`src/rtl/instr_fetch_unit.sv`:
```
// Fetch stage: reads the instruction at the current PC over a req/ack memory
// port, latches it into the instruction register and returns PC+PC_INC with a
// one-cycle PC load strobe. Supports flush/abort and a no-ack timeout fault.
module instr_fetch_unit #(
  parameter int unsigned DATA_W  = 16,
  parameter int unsigned ADDR_W  = 16,
  parameter int unsigned PC_INC  = 2,
  parameter int unsigned TIMEOUT = 15
) (
  input  logic              clock,
  input  logic              reset,
  input  logic              fetch_start,
  input  logic              flush,
  input  logic [ADDR_W-1:0] pc,
  output logic              imem_req,
  output logic [ADDR_W-1:0] imem_addr,
  input  logic              imem_ack,
  input  logic [DATA_W-1:0] imem_rdata,
  output logic [DATA_W-1:0] ir,
  output logic [ADDR_W-1:0] pc_next,
  output logic              pc_write,
  output logic              fetch_done,
  output logic              busy,
  output logic              fetch_fault
);

  localparam int unsigned CNT_W = (TIMEOUT < 2) ? 1 : $clog2(TIMEOUT + 1);

  typedef enum logic [1:0] {
    IDLE  = 2'd0,
    REQ   = 2'd1,
    DONE  = 2'd2,
    FAULT = 2'd3
  } state_t;

  state_t           state;
  logic [CNT_W-1:0] wait_cnt;

  // Fetch control FSM; all outputs are registered here.
  always_ff @(posedge clock) begin
    if (reset) begin
      state       <= IDLE;
      imem_req    <= 1'b0;
      imem_addr   <= '0;
      ir          <= '0;
      pc_next     <= '0;
      pc_write    <= 1'b0;
      fetch_done  <= 1'b0;
      busy        <= 1'b0;
      fetch_fault <= 1'b0;
      wait_cnt    <= '0;
    end else begin
      // Strobes are single-cycle unless re-asserted below.
      pc_write   <= 1'b0;
      fetch_done <= 1'b0;
      case (state)
        IDLE: begin
          if (fetch_start && !flush) begin
            imem_addr <= pc;
            imem_req  <= 1'b1;
            busy      <= 1'b1;
            wait_cnt  <= '0;
            state     <= REQ;
          end
        end
        REQ: begin
          if (flush) begin
            // Abort wins over a same-cycle ack: no result, no PC load.
            imem_req <= 1'b0;
            busy     <= 1'b0;
            state    <= IDLE;
          end else if (imem_ack) begin
            ir         <= imem_rdata;
            pc_next    <= imem_addr + ADDR_W'(PC_INC);
            imem_req   <= 1'b0;
            pc_write   <= 1'b1;
            fetch_done <= 1'b1;
            state      <= DONE;
          end else if (wait_cnt == CNT_W'(TIMEOUT - 1)) begin
            imem_req    <= 1'b0;
            busy        <= 1'b0;
            fetch_fault <= 1'b1;
            state       <= FAULT;
          end else begin
            wait_cnt <= wait_cnt + CNT_W'(1);
          end
        end
        DONE: begin
          busy  <= 1'b0;
          state <= IDLE;
        end
        FAULT: begin
          if (flush) begin
            fetch_fault <= 1'b0;
            state       <= IDLE;
          end else if (fetch_start) begin
            fetch_fault <= 1'b0;
            imem_addr   <= pc;
            imem_req    <= 1'b1;
            busy        <= 1'b1;
            wait_cnt    <= '0;
            state       <= REQ;
          end
        end
        default: state <= IDLE;
      endcase
    end
  end

endmodule

```
`config.mk`:
```
export PLATFORM = ihp-sg13g2
export DESIGN_NAME = instr_fetch_unit
export DESIGN_NICKNAME = d
export VERILOG_FILES = /design/src/rtl/instr_fetch_unit.sv
export SDC_FILE = /design/constraint.sdc
export NUM_CORES = 1
export LEC_CHECK = 0
export BUFFER_PORTS_ARGS = -buffer_cell sg13g2_buf_2
export CAP_MARGIN = 40
export CORE_MARGIN = 25
export CORE_UTILIZATION = 53
export DETAILED_ROUTE_END_ITERATION = 7
export HOLD_SLACK_MARGIN = 0.15
export PLACE_DENSITY = 0.89
export SLEW_MARGIN = 20
export SYNTH_ARGS = -nofsm -noshare
export SYNTH_HDL_FRONTEND = slang
export SYNTH_SLANG_ARGS = --single-unit
export TNS_END_PERCENT = 30
```
`constraint.sdc`:
```
create_clock -name clock -period 1.6 [get_ports clock]
set_input_delay 0.48 -clock clock [delete_from_list [all_inputs] [get_ports clock]]
set_output_delay 0.48 -clock clock [all_outputs]
set_load 0.01 [all_outputs]
```
`ihp-sg13g2_excerpts/config.mk`:
```
# Some lines of ihp-sg13g2/config.mk
# The design's config.mk overrides what is set with ?=.
export DONT_USE_CELLS += \
sg13g2_lgcp_1 \
sg13g2_sighold \
sg13g2_slgcp_1 \
sg13g2_dfrbp_2
export CORE_MARGIN ?= 17.5
export PLACE_DENSITY ?= 0.65
export MIN_ROUTING_LAYER    ?= Metal2
export MAX_ROUTING_LAYER    ?= Metal5
```
`ihp-sg13g2_excerpts/tech.lef`:
```
# Some lines of ihp-sg13g2/lef/sg13g2_tech.lef
LAYER Metal2
  TYPE ROUTING ;
  DIRECTION VERTICAL ;
  PITCH 0.48 ;
  WIDTH 0.20 ;
END Metal2
LAYER Metal3
  TYPE ROUTING ;
  DIRECTION HORIZONTAL ;
  PITCH 0.42 ;
  WIDTH 0.20 ;
END Metal3
LAYER Metal4
  TYPE ROUTING ;
  DIRECTION VERTICAL ;
  PITCH 0.48 ;
  WIDTH 0.20 ;
END Metal4
LAYER Metal5
  TYPE ROUTING ;
  DIRECTION HORIZONTAL ;
  PITCH 0.42 ;
  WIDTH 0.20 ;
END Metal5
# Some lines of ihp-sg13g2/lef/sg13g2_stdcell.lef
SITE CoreSite
  CLASS CORE ;
  SIZE 0.48 BY 3.78 ;
END CoreSite
```
`ihp-sg13g2_excerpts/setRC.tcl`:
```
# Some lines of ihp-sg13g2/setRC.tcl
# Resistance in kohm and capacitance in pF, per um of wire. Final timing uses extracted values instead.
set_layer_rc -layer Metal2 -resistance 2.53519E-03 -capacitance 1.69121E-04
set_layer_rc -layer Metal3 -resistance 1.54329E-03 -capacitance 1.82832E-04
set_layer_rc -layer Metal4 -resistance 6.31424E-04 -capacitance 1.66454E-04
set_layer_rc -layer Metal5 -resistance 6.84051E-04 -capacitance 8.57431E-05
set_wire_rc -signal -resistance 2.07259E-03 -capacitance 1.73072E-04
set_wire_rc -clock -resistance 2.48603E-03 -capacitance 1.44812E-04
```
`ihp-sg13g2_excerpts/cells.lib`:
```
/* Parts of the Liberty data used for synthesis and timing (excerpt, values as in the source).
   Cells: for some kinds of gate, the type with the most total area after synthesis of run 1. It
   also covers part of the worst setup path after synthesis of run 1. Some of that path's arcs have
   their delay table, with only the index points near the path's slews and loads. Further tables are
   examples, with their first few index points only. Everything else is left out. */
/* ihp-sg13g2/lib/sg13g2_stdcell_typ_1p20V_25C.lib */
library (sg13g2_stdcell_typ_1p20V_25C) {
  delay_model : table_lookup;
  capacitive_load_unit (1,pf);
  leakage_power_unit : "1pW";
  time_unit : "1ns";
  voltage_unit : "1V";
  nom_temperature : 25;
  nom_voltage : 1.2;
  operating_conditions (sg13g2_stdcell_typ_1p20V_25C) {
    process : 1;
    temperature : 25;
    voltage : 1.2;
  }
  power_lut_template (POWER_7x7ds1) {
    variable_1 : input_transition_time;
    variable_2 : total_output_net_capacitance;
  }
  lu_table_template (TIMING_DELAY_7x7ds1) {
    variable_1 : input_net_transition;
    variable_2 : total_output_net_capacitance;
  }
  power_lut_template (passive_POWER_7x1ds1) {
    variable_1 : input_transition_time;
  }
  cell (sg13g2_a21oi_1) {
    area : 9.072;
    pin (Y) {
      direction : "output";
      function : "!((A1*A2)+B1)";
      timing () {
        related_pin : "A1";
        timing_sense : negative_unate;
        timing_type : combinational;
        cell_rise (TIMING_DELAY_7x7ds1) {
          index_1 ("0.0186, 0.0966");
          index_2 ("0.001, 0.0234");
          values ( \
            "0.0469102, 0.178703", \
            "0.0726478, 0.211162" \
          );
        }
      }
    }
    pin (A1) {
      direction : "input";
      capacitance : 0.00301392;
    }
    pin (A2) {
      direction : "input";
      capacitance : 0.00304949;
    }
    pin (B1) {
      direction : "input";
      capacitance : 0.00287829;
    }
  }
  cell (sg13g2_a21oi_2) {
    area : 14.5152;
    cell_leakage_power : 228.946;
    pin (Y) {
      direction : "output";
      function : "!((A1*A2)+B1)";
    }
    pin (A1) {
      direction : "input";
      capacitance : 0.00581304;
    }
    pin (A2) {
      direction : "input";
      capacitance : 0.00608028;
    }
    pin (B1) {
      direction : "input";
      capacitance : 0.00564011;
    }
  }
  cell (sg13g2_and2_1) {
    area : 9.072;
    pin (X) {
      direction : "output";
      function : "(A*B)";
      timing () {
        related_pin : "A";
        timing_sense : positive_unate;
        timing_type : combinational;
        cell_rise (TIMING_DELAY_7x7ds1) {
          index_1 ("0.0966, 0.174, 0.3294");
          index_2 ("0.001, 0.0234");
          values ( \
            "0.0984872, 0.168245", \
            "0.119611, 0.190195", \
            "0.149466, 0.222967" \
          );
        }
      }
    }
    pin (A) {
      direction : "input";
      capacitance : 0.00254256;
    }
    pin (B) {
      direction : "input";
      capacitance : 0.00253612;
    }
  }
  cell (sg13g2_buf_2) {
    area : 9.072;
    pin (X) {
      direction : "output";
      function : "A";
      timing () {
        related_pin : "A";
        timing_sense : positive_unate;
        timing_type : combinational;
        cell_rise (TIMING_DELAY_7x7ds1) {
          index_1 ("0.0186, 0.0966");
          index_2 ("0.001, 0.0468");
          values ( \
            "0.0560683, 0.126202", \
            "0.0935084, 0.164723" \
          );
        }
      }
    }
    pin (A) {
      direction : "input";
      capacitance : 0.00261926;
    }
  }
  cell (sg13g2_dfrbpq_1) {
    area : 48.9888;
    cell_leakage_power : 510.516;
    pin (Q) {
      direction : "output";
      function : "IQ";
    }
    pin (CLK) {
      direction : "input";
      capacitance : 0.00276968;
      internal_power () {
        rise_power (passive_POWER_7x1ds1) {
          index_1 ("0.0186, 0.0966, 0.174");
          values ( \
            "0.0110468, 0.0106605, 0.0106869" \
          );
        }
      }
    }
    pin (D) {
      direction : "input";
      capacitance : 0.00141962;
    }
    pin (RESET_B) {
      direction : "input";
      capacitance : 0.00508666;
    }
    ff (IQ,IQN) {
      clear : "RESET_B'";
      clocked_on : "CLK";
      next_state : "D";
    }
  }
  cell (sg13g2_nand2_1) {
    area : 7.2576;
    cell_leakage_power : 81.2456;
    pin (Y) {
      direction : "output";
      function : "!(A*B)";
      timing () {
        related_pin : "B";
        timing_sense : negative_unate;
        timing_type : combinational;
        cell_fall (TIMING_DELAY_7x7ds1) {
          index_1 ("0.0186, 0.0966");
          index_2 ("0.001, 0.0234");
          values ( \
            "0.0350609, 0.128175", \
            "0.0596944, 0.16506" \
          );
        }
      }
      internal_power () {
        related_pin : "B";
        rise_power (POWER_7x7ds1) {
          index_1 ("0.0186, 0.0966");
          index_2 ("0.001, 0.0234");
          values ( \
            "0.00191815, 0.00206323", \
            "0.00176814, 0.00192937" \
          );
        }
      }
    }
    pin (A) {
      direction : "input";
      capacitance : 0.00288593;
    }
    pin (B) {
      direction : "input";
      capacitance : 0.00297812;
    }
  }
  cell (sg13g2_nor2b_1) {
    area : 9.072;
    pin (Y) {
      direction : "output";
      function : "!(A+!B_N)";
      timing () {
        related_pin : "A";
        timing_sense : negative_unate;
        timing_type : combinational;
        cell_rise (TIMING_DELAY_7x7ds1) {
          index_1 ("0.0186, 0.0966, 0.174");
          index_2 ("0.001, 0.0234");
          values ( \
            "0.035322, 0.168088", \
            "0.0582541, 0.20336", \
            "0.0706163, 0.236802" \
          );
        }
      }
    }
    pin (A) {
      direction : "input";
      capacitance : 0.00292348;
    }
    pin (B_N) {
      direction : "input";
      capacitance : 0.00226593;
    }
  }
  cell (sg13g2_xnor2_1) {
    area : 14.5152;
    cell_leakage_power : 194.767;
    pin (Y) {
      direction : "output";
      function : "!(A^B)";
    }
    pin (A) {
      direction : "input";
      capacitance : 0.00562179;
    }
    pin (B) {
      direction : "input";
      capacitance : 0.00508831;
    }
  }
}
```
**The excerpt's cells in the synthesized netlist of run 1**

Cells by type:

| cell type | number | area (µm²) |
|---|---|---|
| dfrbpq_1 | 58 | 2841.4 |
| nand2_1 | 57 | 413.7 |
| a21oi_2 | 26 | 377.4 |
| a21oi_1 | 25 | 226.8 |
| xnor2_1 | 14 | 203.2 |
| nor2b_1 | 4 | 36.3 |
| and2_1 | 3 | 27.2 |
| buf_2 | 3 | 27.2 |
| other types (21) | 116 | 1197.5 |
| total | 306 | 5350.6 |

**Slew, load and delay along the worst setup path after synthesis of run 1**

Ideal clock, no wire load.

- Kind: input -> register
- Input arrival: 0.4800 ns

Arc by arc:

| cell type | pins | edge in and out | input transition (ns) | load (pF) | cell delay (ns) | output arrival (ns) |
|---|---|---|---|---|---|---|
| buf_2 | A -> X | fall -> fall | 0.0000 | 0.0319 | 0.0937 | 0.5737 |
| nor2b_1 | A -> Y | fall -> rise | 0.0601 | 0.0116 | 0.1132 | 0.6868 |
| and2_1 | A -> X | rise -> rise | 0.1177 | 0.0027 | 0.1094 | 0.7963 |
| buf_2 | A -> X | rise -> rise | 0.0285 | 0.0305 | 0.1061 | 0.9024 |
| buf_2 | A -> X | rise -> rise | 0.0726 | 0.0307 | 0.1280 | 1.0304 |
| nand2_1 | B -> Y | rise -> fall | 0.0738 | 0.0030 | 0.0618 | 1.0922 |
| a21oi_1 | A1 -> Y | fall -> rise | 0.0359 | 0.0014 | 0.0551 | 1.1472 |

- Data arrival time: 1.1472 ns
- Required time: 1.4729 ns
- Setup slack: 0.3256 ns

==> flow_summary.json, run 1 <==
{
  "hp-class": "reg -> reg",
  "whs_endpoint": "ir[9]",
  "grt_pass1_wl_mm": 17.5,
  "violations": "fanout limit",
  "crit_required_ps": 1800,
  "start_util_pct": 54.5,
  "drive_above_1_share_pct": 34.0,
  "first_global_vias": 2507,
  "die_width_um": 150,
  "place_hpwl_mm": 9.22,
  "track_usage_pct": 7.28,
  "endpoint_kind": "register",
  "first_pass_iters": 4,
  "dp.cells": 456,
  "slew_viol_final": 0,
  "hold_viol": 0,
  "clock_skew_ps": 8.66,
  "ioPinCount": 90,
  "cp_cell_sequence": "nor2b_1, nand3b_1, buf_1, nand2_1, a21oi_2",
  "rows": 26,
  "postRouteAntennaNets": 0,
  "rrSetupSlack_ps": 330,
  "overflow": 0,
  "tap_cells": 0,
  "drtIter0Drc": 183,
  "cts_buffers": 17,
  "status": "complete, but fails checks",
  "syn2layout_area_growth_pct": 29.4,
  "cts_hold_buffers": 0,
  "worst_pin_slew_ps": 340,
  "drv_fanout": 1,
  "core-area_um2": 9810,
  "path_max_fanout": 8,
  "syn_area_um2": 5350,
  "gp_congestion": 0.508,
  "drv_cap": 0,
  "fp.dieH_um": 150,
  "period_share_pct": 79.7,
  "final_cells": 479,
  "drt-total-wl_mm": 11.5,
  "holdWs_ps": 308,
  "rsz0062_at_grt": "false",
  "critPathMaxStageDelay_ps": 290,
  "drcViolationCount": 0,
  "root_buffer": "buf_4",
  "slowest_stage": "nand3b_1",
  "ys_ff_latch": 58,
  "worstHoldPathCells": 2,
  "yosys_warnings": 1,
  "p_leak_nw": 220,
  "n_fill_cell": 479,
  "vias": 2542,
  "power.density_nw_per_um2": 492,
  "yosysSeqAreaShare_pct": 53.1,
  "timing.critical_path.buf_inv": 1,
  "cts_setup_buffers": 0,
  "crit_type": "reg -> reg",
  "die-area_um2": 22600,
  "htreeDepth": 4,
  "worstHoldStart": "ir[9]",
  "setup_viol": 0,
  "io_buffers": 89,
  "max_freq_mhz": 785,
  "peakVddDrop_v": 0.00469,
  "crit_path_start_kind": "register",
  "cp_data_arrival_time_ps": 1480,
  "critPathTopFamily": "simple AND/OR/NAND/NOR gates",
  "cts_tree": "done",
  "grt_max_degree": 17,
  "worstRegToRegCells": 5,
  "reg2reg_from": "state[0]",
  "path_clk_slew_ps": 30,
  "post_cts_resized": 0,
  "cts.sinks": 58,
  "antenna_found_initial": 0,
  "worstSkewPairLatency_ps": 330,
  "synth_cells": 306,
  "finalSetupTns_ps": 0,
  "via_per_inst": 5.31,
  "relSlewSlack_pct": 86.4,
  "r2r_end": "ir[14]",
  "fin_nets": 512,
  "utilization_pct": 70.6,
  "clk_path_buf_depth": 2,
  "antenna_cells": 0,
  "wire_per_inst_um": 24.0,
  "synth.avg_cell_area_um2": 17.5,
  "min_period_ps": 1270,
  "synth_cell_type_count": 29
}
## placed cells by master (no fill, tap or decap), drive strengths merged, types with 4 or more instances in the layout
cell and count:
a21oi 51, buf 132, dfrbpq 58, inv 14, nand2 74, nand2b 4
nand3 5, nor2 14, nor2b 4, nor3 14, nor4 6, o21ai 17
tiehi 58, xnor2 14, xor2 4
## synth_stat cells
master	count	area, um^2
buf_4	1	14.5
nor2_2	3	32.7
tiehi	1	7.26
nor2b_1	4	36.3
o21ai_1	17	154
buf_1	12	87.1
and4_1	1	14.5
nand4_1	3	32.7
and2_1	3	27.2
buf_2	3	27.2
nand2b_1	2	18.1
nor2_1	11	79.8
a22oi_1	1	10.8
buf_8	6	142
xor2_1	4	58.1
xnor2_1	14	203
dfrbpq_1	58	2840
nand3b_1	1	12.7
inv_1	8	43.5
nand2_2	17	185
nor4_1	6	65.3
nand2_1	57	414
nor3_1	10	90.7
a21oi_1	25	227
a21oi_2	26	377
nand3_1	5	45.4
nor3_2	4	65.3
nand2b_2	2	29.0
or2_1	1	9.07
## cell type report
type                    instances  area (um^2)  area share (%)
flip-flops and latches         58         2840            41.0
tie cells                      58          421            6.08
clock buffers                  17          392            5.66
inverters                       8         43.5           0.629
repair buffers                115         1010            14.5
clock inverters                 6         32.7           0.472
multi-input cells             217         2190            31.6
## per-layer routing
metal / up-vias / GRT usage, % / wire length, um
Metal1: 1352 / - / -
Metal2: 1122 / 21.0 / 6870
Metal3: 68 / 9.57 / 4370
Metal4: 0 / 0 / 258
Metal5: - / 0 / 0
## stage by stage
stage	power [W]	area, um^2	setup slack, ps
floorplan	0.00215	5760	326
global placement	0.00223	6500	227
detailed placement	0.00223	6500	190
CTS	0.00342	6920	325
global route	0.00352	6920	179
finish	0.00341	6920	326
## how the worst max path moves through the flow
| stage | endpoint | start | slack (ps) | cells past startpoint |
|---|---|---|---|---|
| global placement | imem_addr[8] | fetch_start | 230 | 6 |
| finish | ir[14] | state[0] | 330 | 5 |
| detailed placement | ir[14] | flush | 190 | 6 |
| global route | ir[14] | state[0] | 180 | 5 |
| CTS | ir[14] | state[0] | 320 | 5 |
| floorplan | imem_addr[10] | flush | 330 | 7 |
## state kept, by name (all words and copies together) (netlist names), 2 cells and up
signal     cells
ir            16
state          2
imem_addr     16
wait_cnt       4
pc_next       16
## worst min-delay path, delay by kind of cell, from the launching register on
family	cells	cell delay, ps
simple gates	1	50
flops	1	180
compound gates	1	50
## kinds of logic after synthesis
family,share of synthesized area (%)
and+or+nand+nor,21.6
DFF,53.1
other,0.136
AOI/OAI and AO/OA,14.4
xor gates and xnor gates,4.88
buffers and inverters,5.87
## report_power, final
| group | total (W) | internal [W] | switching (W) |
|---|---|---|---|
| Combinational | 0.000184 | 0.0000741 | 0.000110 |
| Sequential | 0.00203 | 0.00201 | 0.0000240 |
| Clock | 0.00119 | 0.000763 | 0.000427 |
| Total | 0.00341 | 0.00285 | 0.000560 |
Note: power is estimated with default switching activity, not from simulation.
==> run 2: changes to the inputs <==
Settings changed: ABC_AREA from default to 1, CORE_UTILIZATION 53 to 52.
Clock period 1.6 ns to 1.26 ns, I/O delays scaled along.
==> run 2 against run 1 <==
The flow finishes with violations (fanout limit, setup timing). Clock power grew 27%. Clock skew shrank 3.7 ps. Combinational power rose to 2.6 times the previous value. Core utilization grew 4.3 points. Synthesized area is 9.4% lower. Total power rose by 38%. Sequential power up 33%. Register-to-register slack got worse by 350 ps. Clock-buffer cell count unchanged. Synthesized cell count shrank 3.6%. Via count is 1.1% higher. Sequential cell count unchanged. Critical path type unchanged. Largest cell class unchanged.
==> flow_summary.json, run 2 <==
{
  "status": "complete, but fails checks",
  "violations": "fanout limit, setup timing",
  "crit_start": "imem_addr[2]",
  "worstSkewPairLatency_ps": 330,
  "syn2layout_area_growth_pct": 40.1,
  "p_switching_w": 0.000865,
  "die_width_um": 147,
  "clock_skew_ps": 4.93,
  "utilization_pct": 74.9,
  "clk_path_buf_depth": 2,
  "peakVddDrop_v": 0.00898,
  "power_frac_comb_pct": 10.1,
  "core-area_um2": 9070,
  "final_cell_mix": "buf_2, tiehi, a21oi_1, dfrbpq_1, o21ai_1",
  "dp.cells": 472,
  "total_power_w": 0.00469,
  "register_area_um2": 2840,
  "cts_buffers": 17,
  "drive_above_1_share_pct": 26.4,
  "setup_viol": 2,
  "min_period_ps": 1290,
  "cts_hold_buffers": 0,
  "synth_cells": 295,
  "rows": 25,
  "p_clk_share_pct": 32.2,
  "htreeDepth": 4,
  "max_freq_mhz": 778,
  "switching_share_pct": 18.4,
  "yosysTopAreaCellShare_pct": 58.6,
  "drt-total-wl_mm": 11.3,
  "ioPinCount": 90,
  "worstHoldStart": "imem_rdata[5]",
  "p_leak_nw": 182,
  "cts_tree": "done",
  "via_per_inst": 5.18,
  "grt_pass1_wl_mm": 17.4,
  "ys_ff_latch": 58,
  "tap_cells": 0,
  "wl_metal2_mm": 6.43,
  "vias": 2570,
  "worst_pin_slew_ps": 192,
  "crit_path_start_kind": "register",
  "final_cells": 496,
  "drcViolationCount": 0,
  "endpoint_kind": "register",
  "io_buffers": 89,
  "drv_fanout": 1,
  "place_hpwl_mm": 9.14,
  "hp-class": "in -> reg",
  "drv_cap": 0,
  "first_pass_iters": 4,
  "crit_required_ps": 1480,
  "fin_ws_ps": -25.8,
  "overflow": 0,
  "hold_viol": 0,
  "antenna_cells": 0,
  "root_buffer": "buf_4",
  "top_regs": "imem_addr (16), ir (16), pc_next (16)",
  "yosys_warnings": 1,
  "cts.sinks": 58,
  "track_usage_pct": 7.35,
  "synth-main-ff-cell": "dfrbpq_1",
  "reg2reg_from": "imem_addr[2]",
  "rsz0062_at_grt": "true",
  "die-area_um2": 21500,
  "n_fill_cell": 435,
  "final_common_cell": "buf_2",
  "multi_input_area_um2": 1630,
  "fp.dieH_um": 147,
  "wire_per_inst_um": 22.8,
  "synth_cell_type_count": 23,
  "wl_metal3_mm": 4.46,
  "drtIter0Drc": 152,
  "crit_type": "reg -> reg",
  "synth_top_cells_by_count": "a21oi_1, dfrbpq_1, o21ai_1, inv_1, nand2_1",
  "start_util_pct": 53.4,
  "power.density_nw_per_um2": 691,
  "antenna_found_initial": 0,
  "fin_nets": 529,
  "cp_data_arrival_time_ps": 1510,
  "period_share_pct": 102,
  "slew_viol_final": 0,
  "first_global_vias": 2561,
  "top_layer": "Metal4",
  "p_int_w": 0.00383,
  "wl_metal4_um": 431,
  "postRouteAntennaNets": 0,
  "synth.avg_cell_area_um2": 16.4,
  "gp_congestion": 0.551,
  "grt_max_degree": 17,
  "path_max_fanout": 4,
  "syn_area_um2": 4850,
  "path_clk_slew_ps": 30,
  "p_seq_share_pct": 57.7,
  "relSlewSlack_pct": 92.4,
  "yosysTopAreaCell": "dfrbpq_1",
  "yosysSeqAreaShare_pct": 58.6,
  "synth_area_leaders": "dfrbpq_1, a21oi_1, o21ai_1, inv_1, nand2_1"
}
[run 2: cell count changes after synthesis, moves of 7 or more]
| cell | before | now |
|---|---|---|
| nand2_1 | 57 | 18 |
| inv_1 | 8 | 44 |
| o21ai_1 | 17 | 53 |
| a21oi_1 | 25 | 58 |
| a21oi_2 | 26 | 0 |
| nand2_2 | 17 | 1 |
| xnor2_1 | 14 | 7 |
[run 2: kinds of logic (layout without fill, tap and decap cells)]
logic type	Yosys count	in the layout	share of synthesized area, %
and+or+nand+nor	55	55	9.99
DFF	58	58	58.6
AOI/OAI and AO/OA	112	112	21.0
xor gates and xnor gates	7	7	2.10
other	1	58	0.150
buffers and inverters	62	206	8.12
[run 2: area by class of cell]
cell class,instances,share of cell area [%]
flip-flops and latches,58,41.9
multi-input cells,174,24.0
repair buffers,138,18.0
tie cells,58,6.20
clock buffers,17,5.77
inverters,45,3.63
clock inverters,6,0.481
[run 2: path summary, 6_finish.rpt]
path	endpoint	slack [ps]	cells past startpoint
worst min register to register	ir[1]	280	2
worst min-delay path	ir[5]	240	3
worst max register to register	pc_next[15]	-30	10
worst max-delay path	pc_next[15]	-30	10
[run 2: per-layer routing]
metal,track usage (%),up-vias
Metal2,20.3,1139
Metal5,0,-
Metal3,10.0,72
Metal1,-,1359
Metal4,0.320,0
[run 2: critical path, cell delays in order (launching register included)]
cell and delay, ps:
dfrbpq_2 190, nand2_2 60, nor3_2 80, nand4_1 180
nor3_2 120, nand3_1 130, nor3_2 150, nand2_1 80
nand2_1 40, nor2b_2 100, nor2b_2 30
[run 2: what timing repair did]
action | CTS | global route
pin swaps | 0 | 1
setup buffers | 0 | 1
setup endpoints to repair | 2 | 33
gates resized for setup | 0 | 8
[run 2: power groups by stage]
stage	clock (W)	combinational [W]	sequential, W
final	0.00151	0.000473	0.00271
after global routing	0.00163	0.000530	0.00272
after floorplan	0	0.000215	0.00275
after detailed placement	0	0.000466	0.00273
after CTS	0.00153	0.000469	0.00271
after global placement	0	0.000447	0.00273
[run 2: per-stage QoR]
stage          setup WS [ps]  hold WS (ps)  cell area, um^2  TNS, ps
2_1_floorplan           -219           279             5260     -570
3_3_place_gp            15.5           274             6330        0
3_5_place_dp           -24.3           276             6330     -168
4_1_cts                -19.1           238             6750    -22.5
5_1_grt                 -170           227             6790     -442
6_report               -25.8           245             6790    -47.5
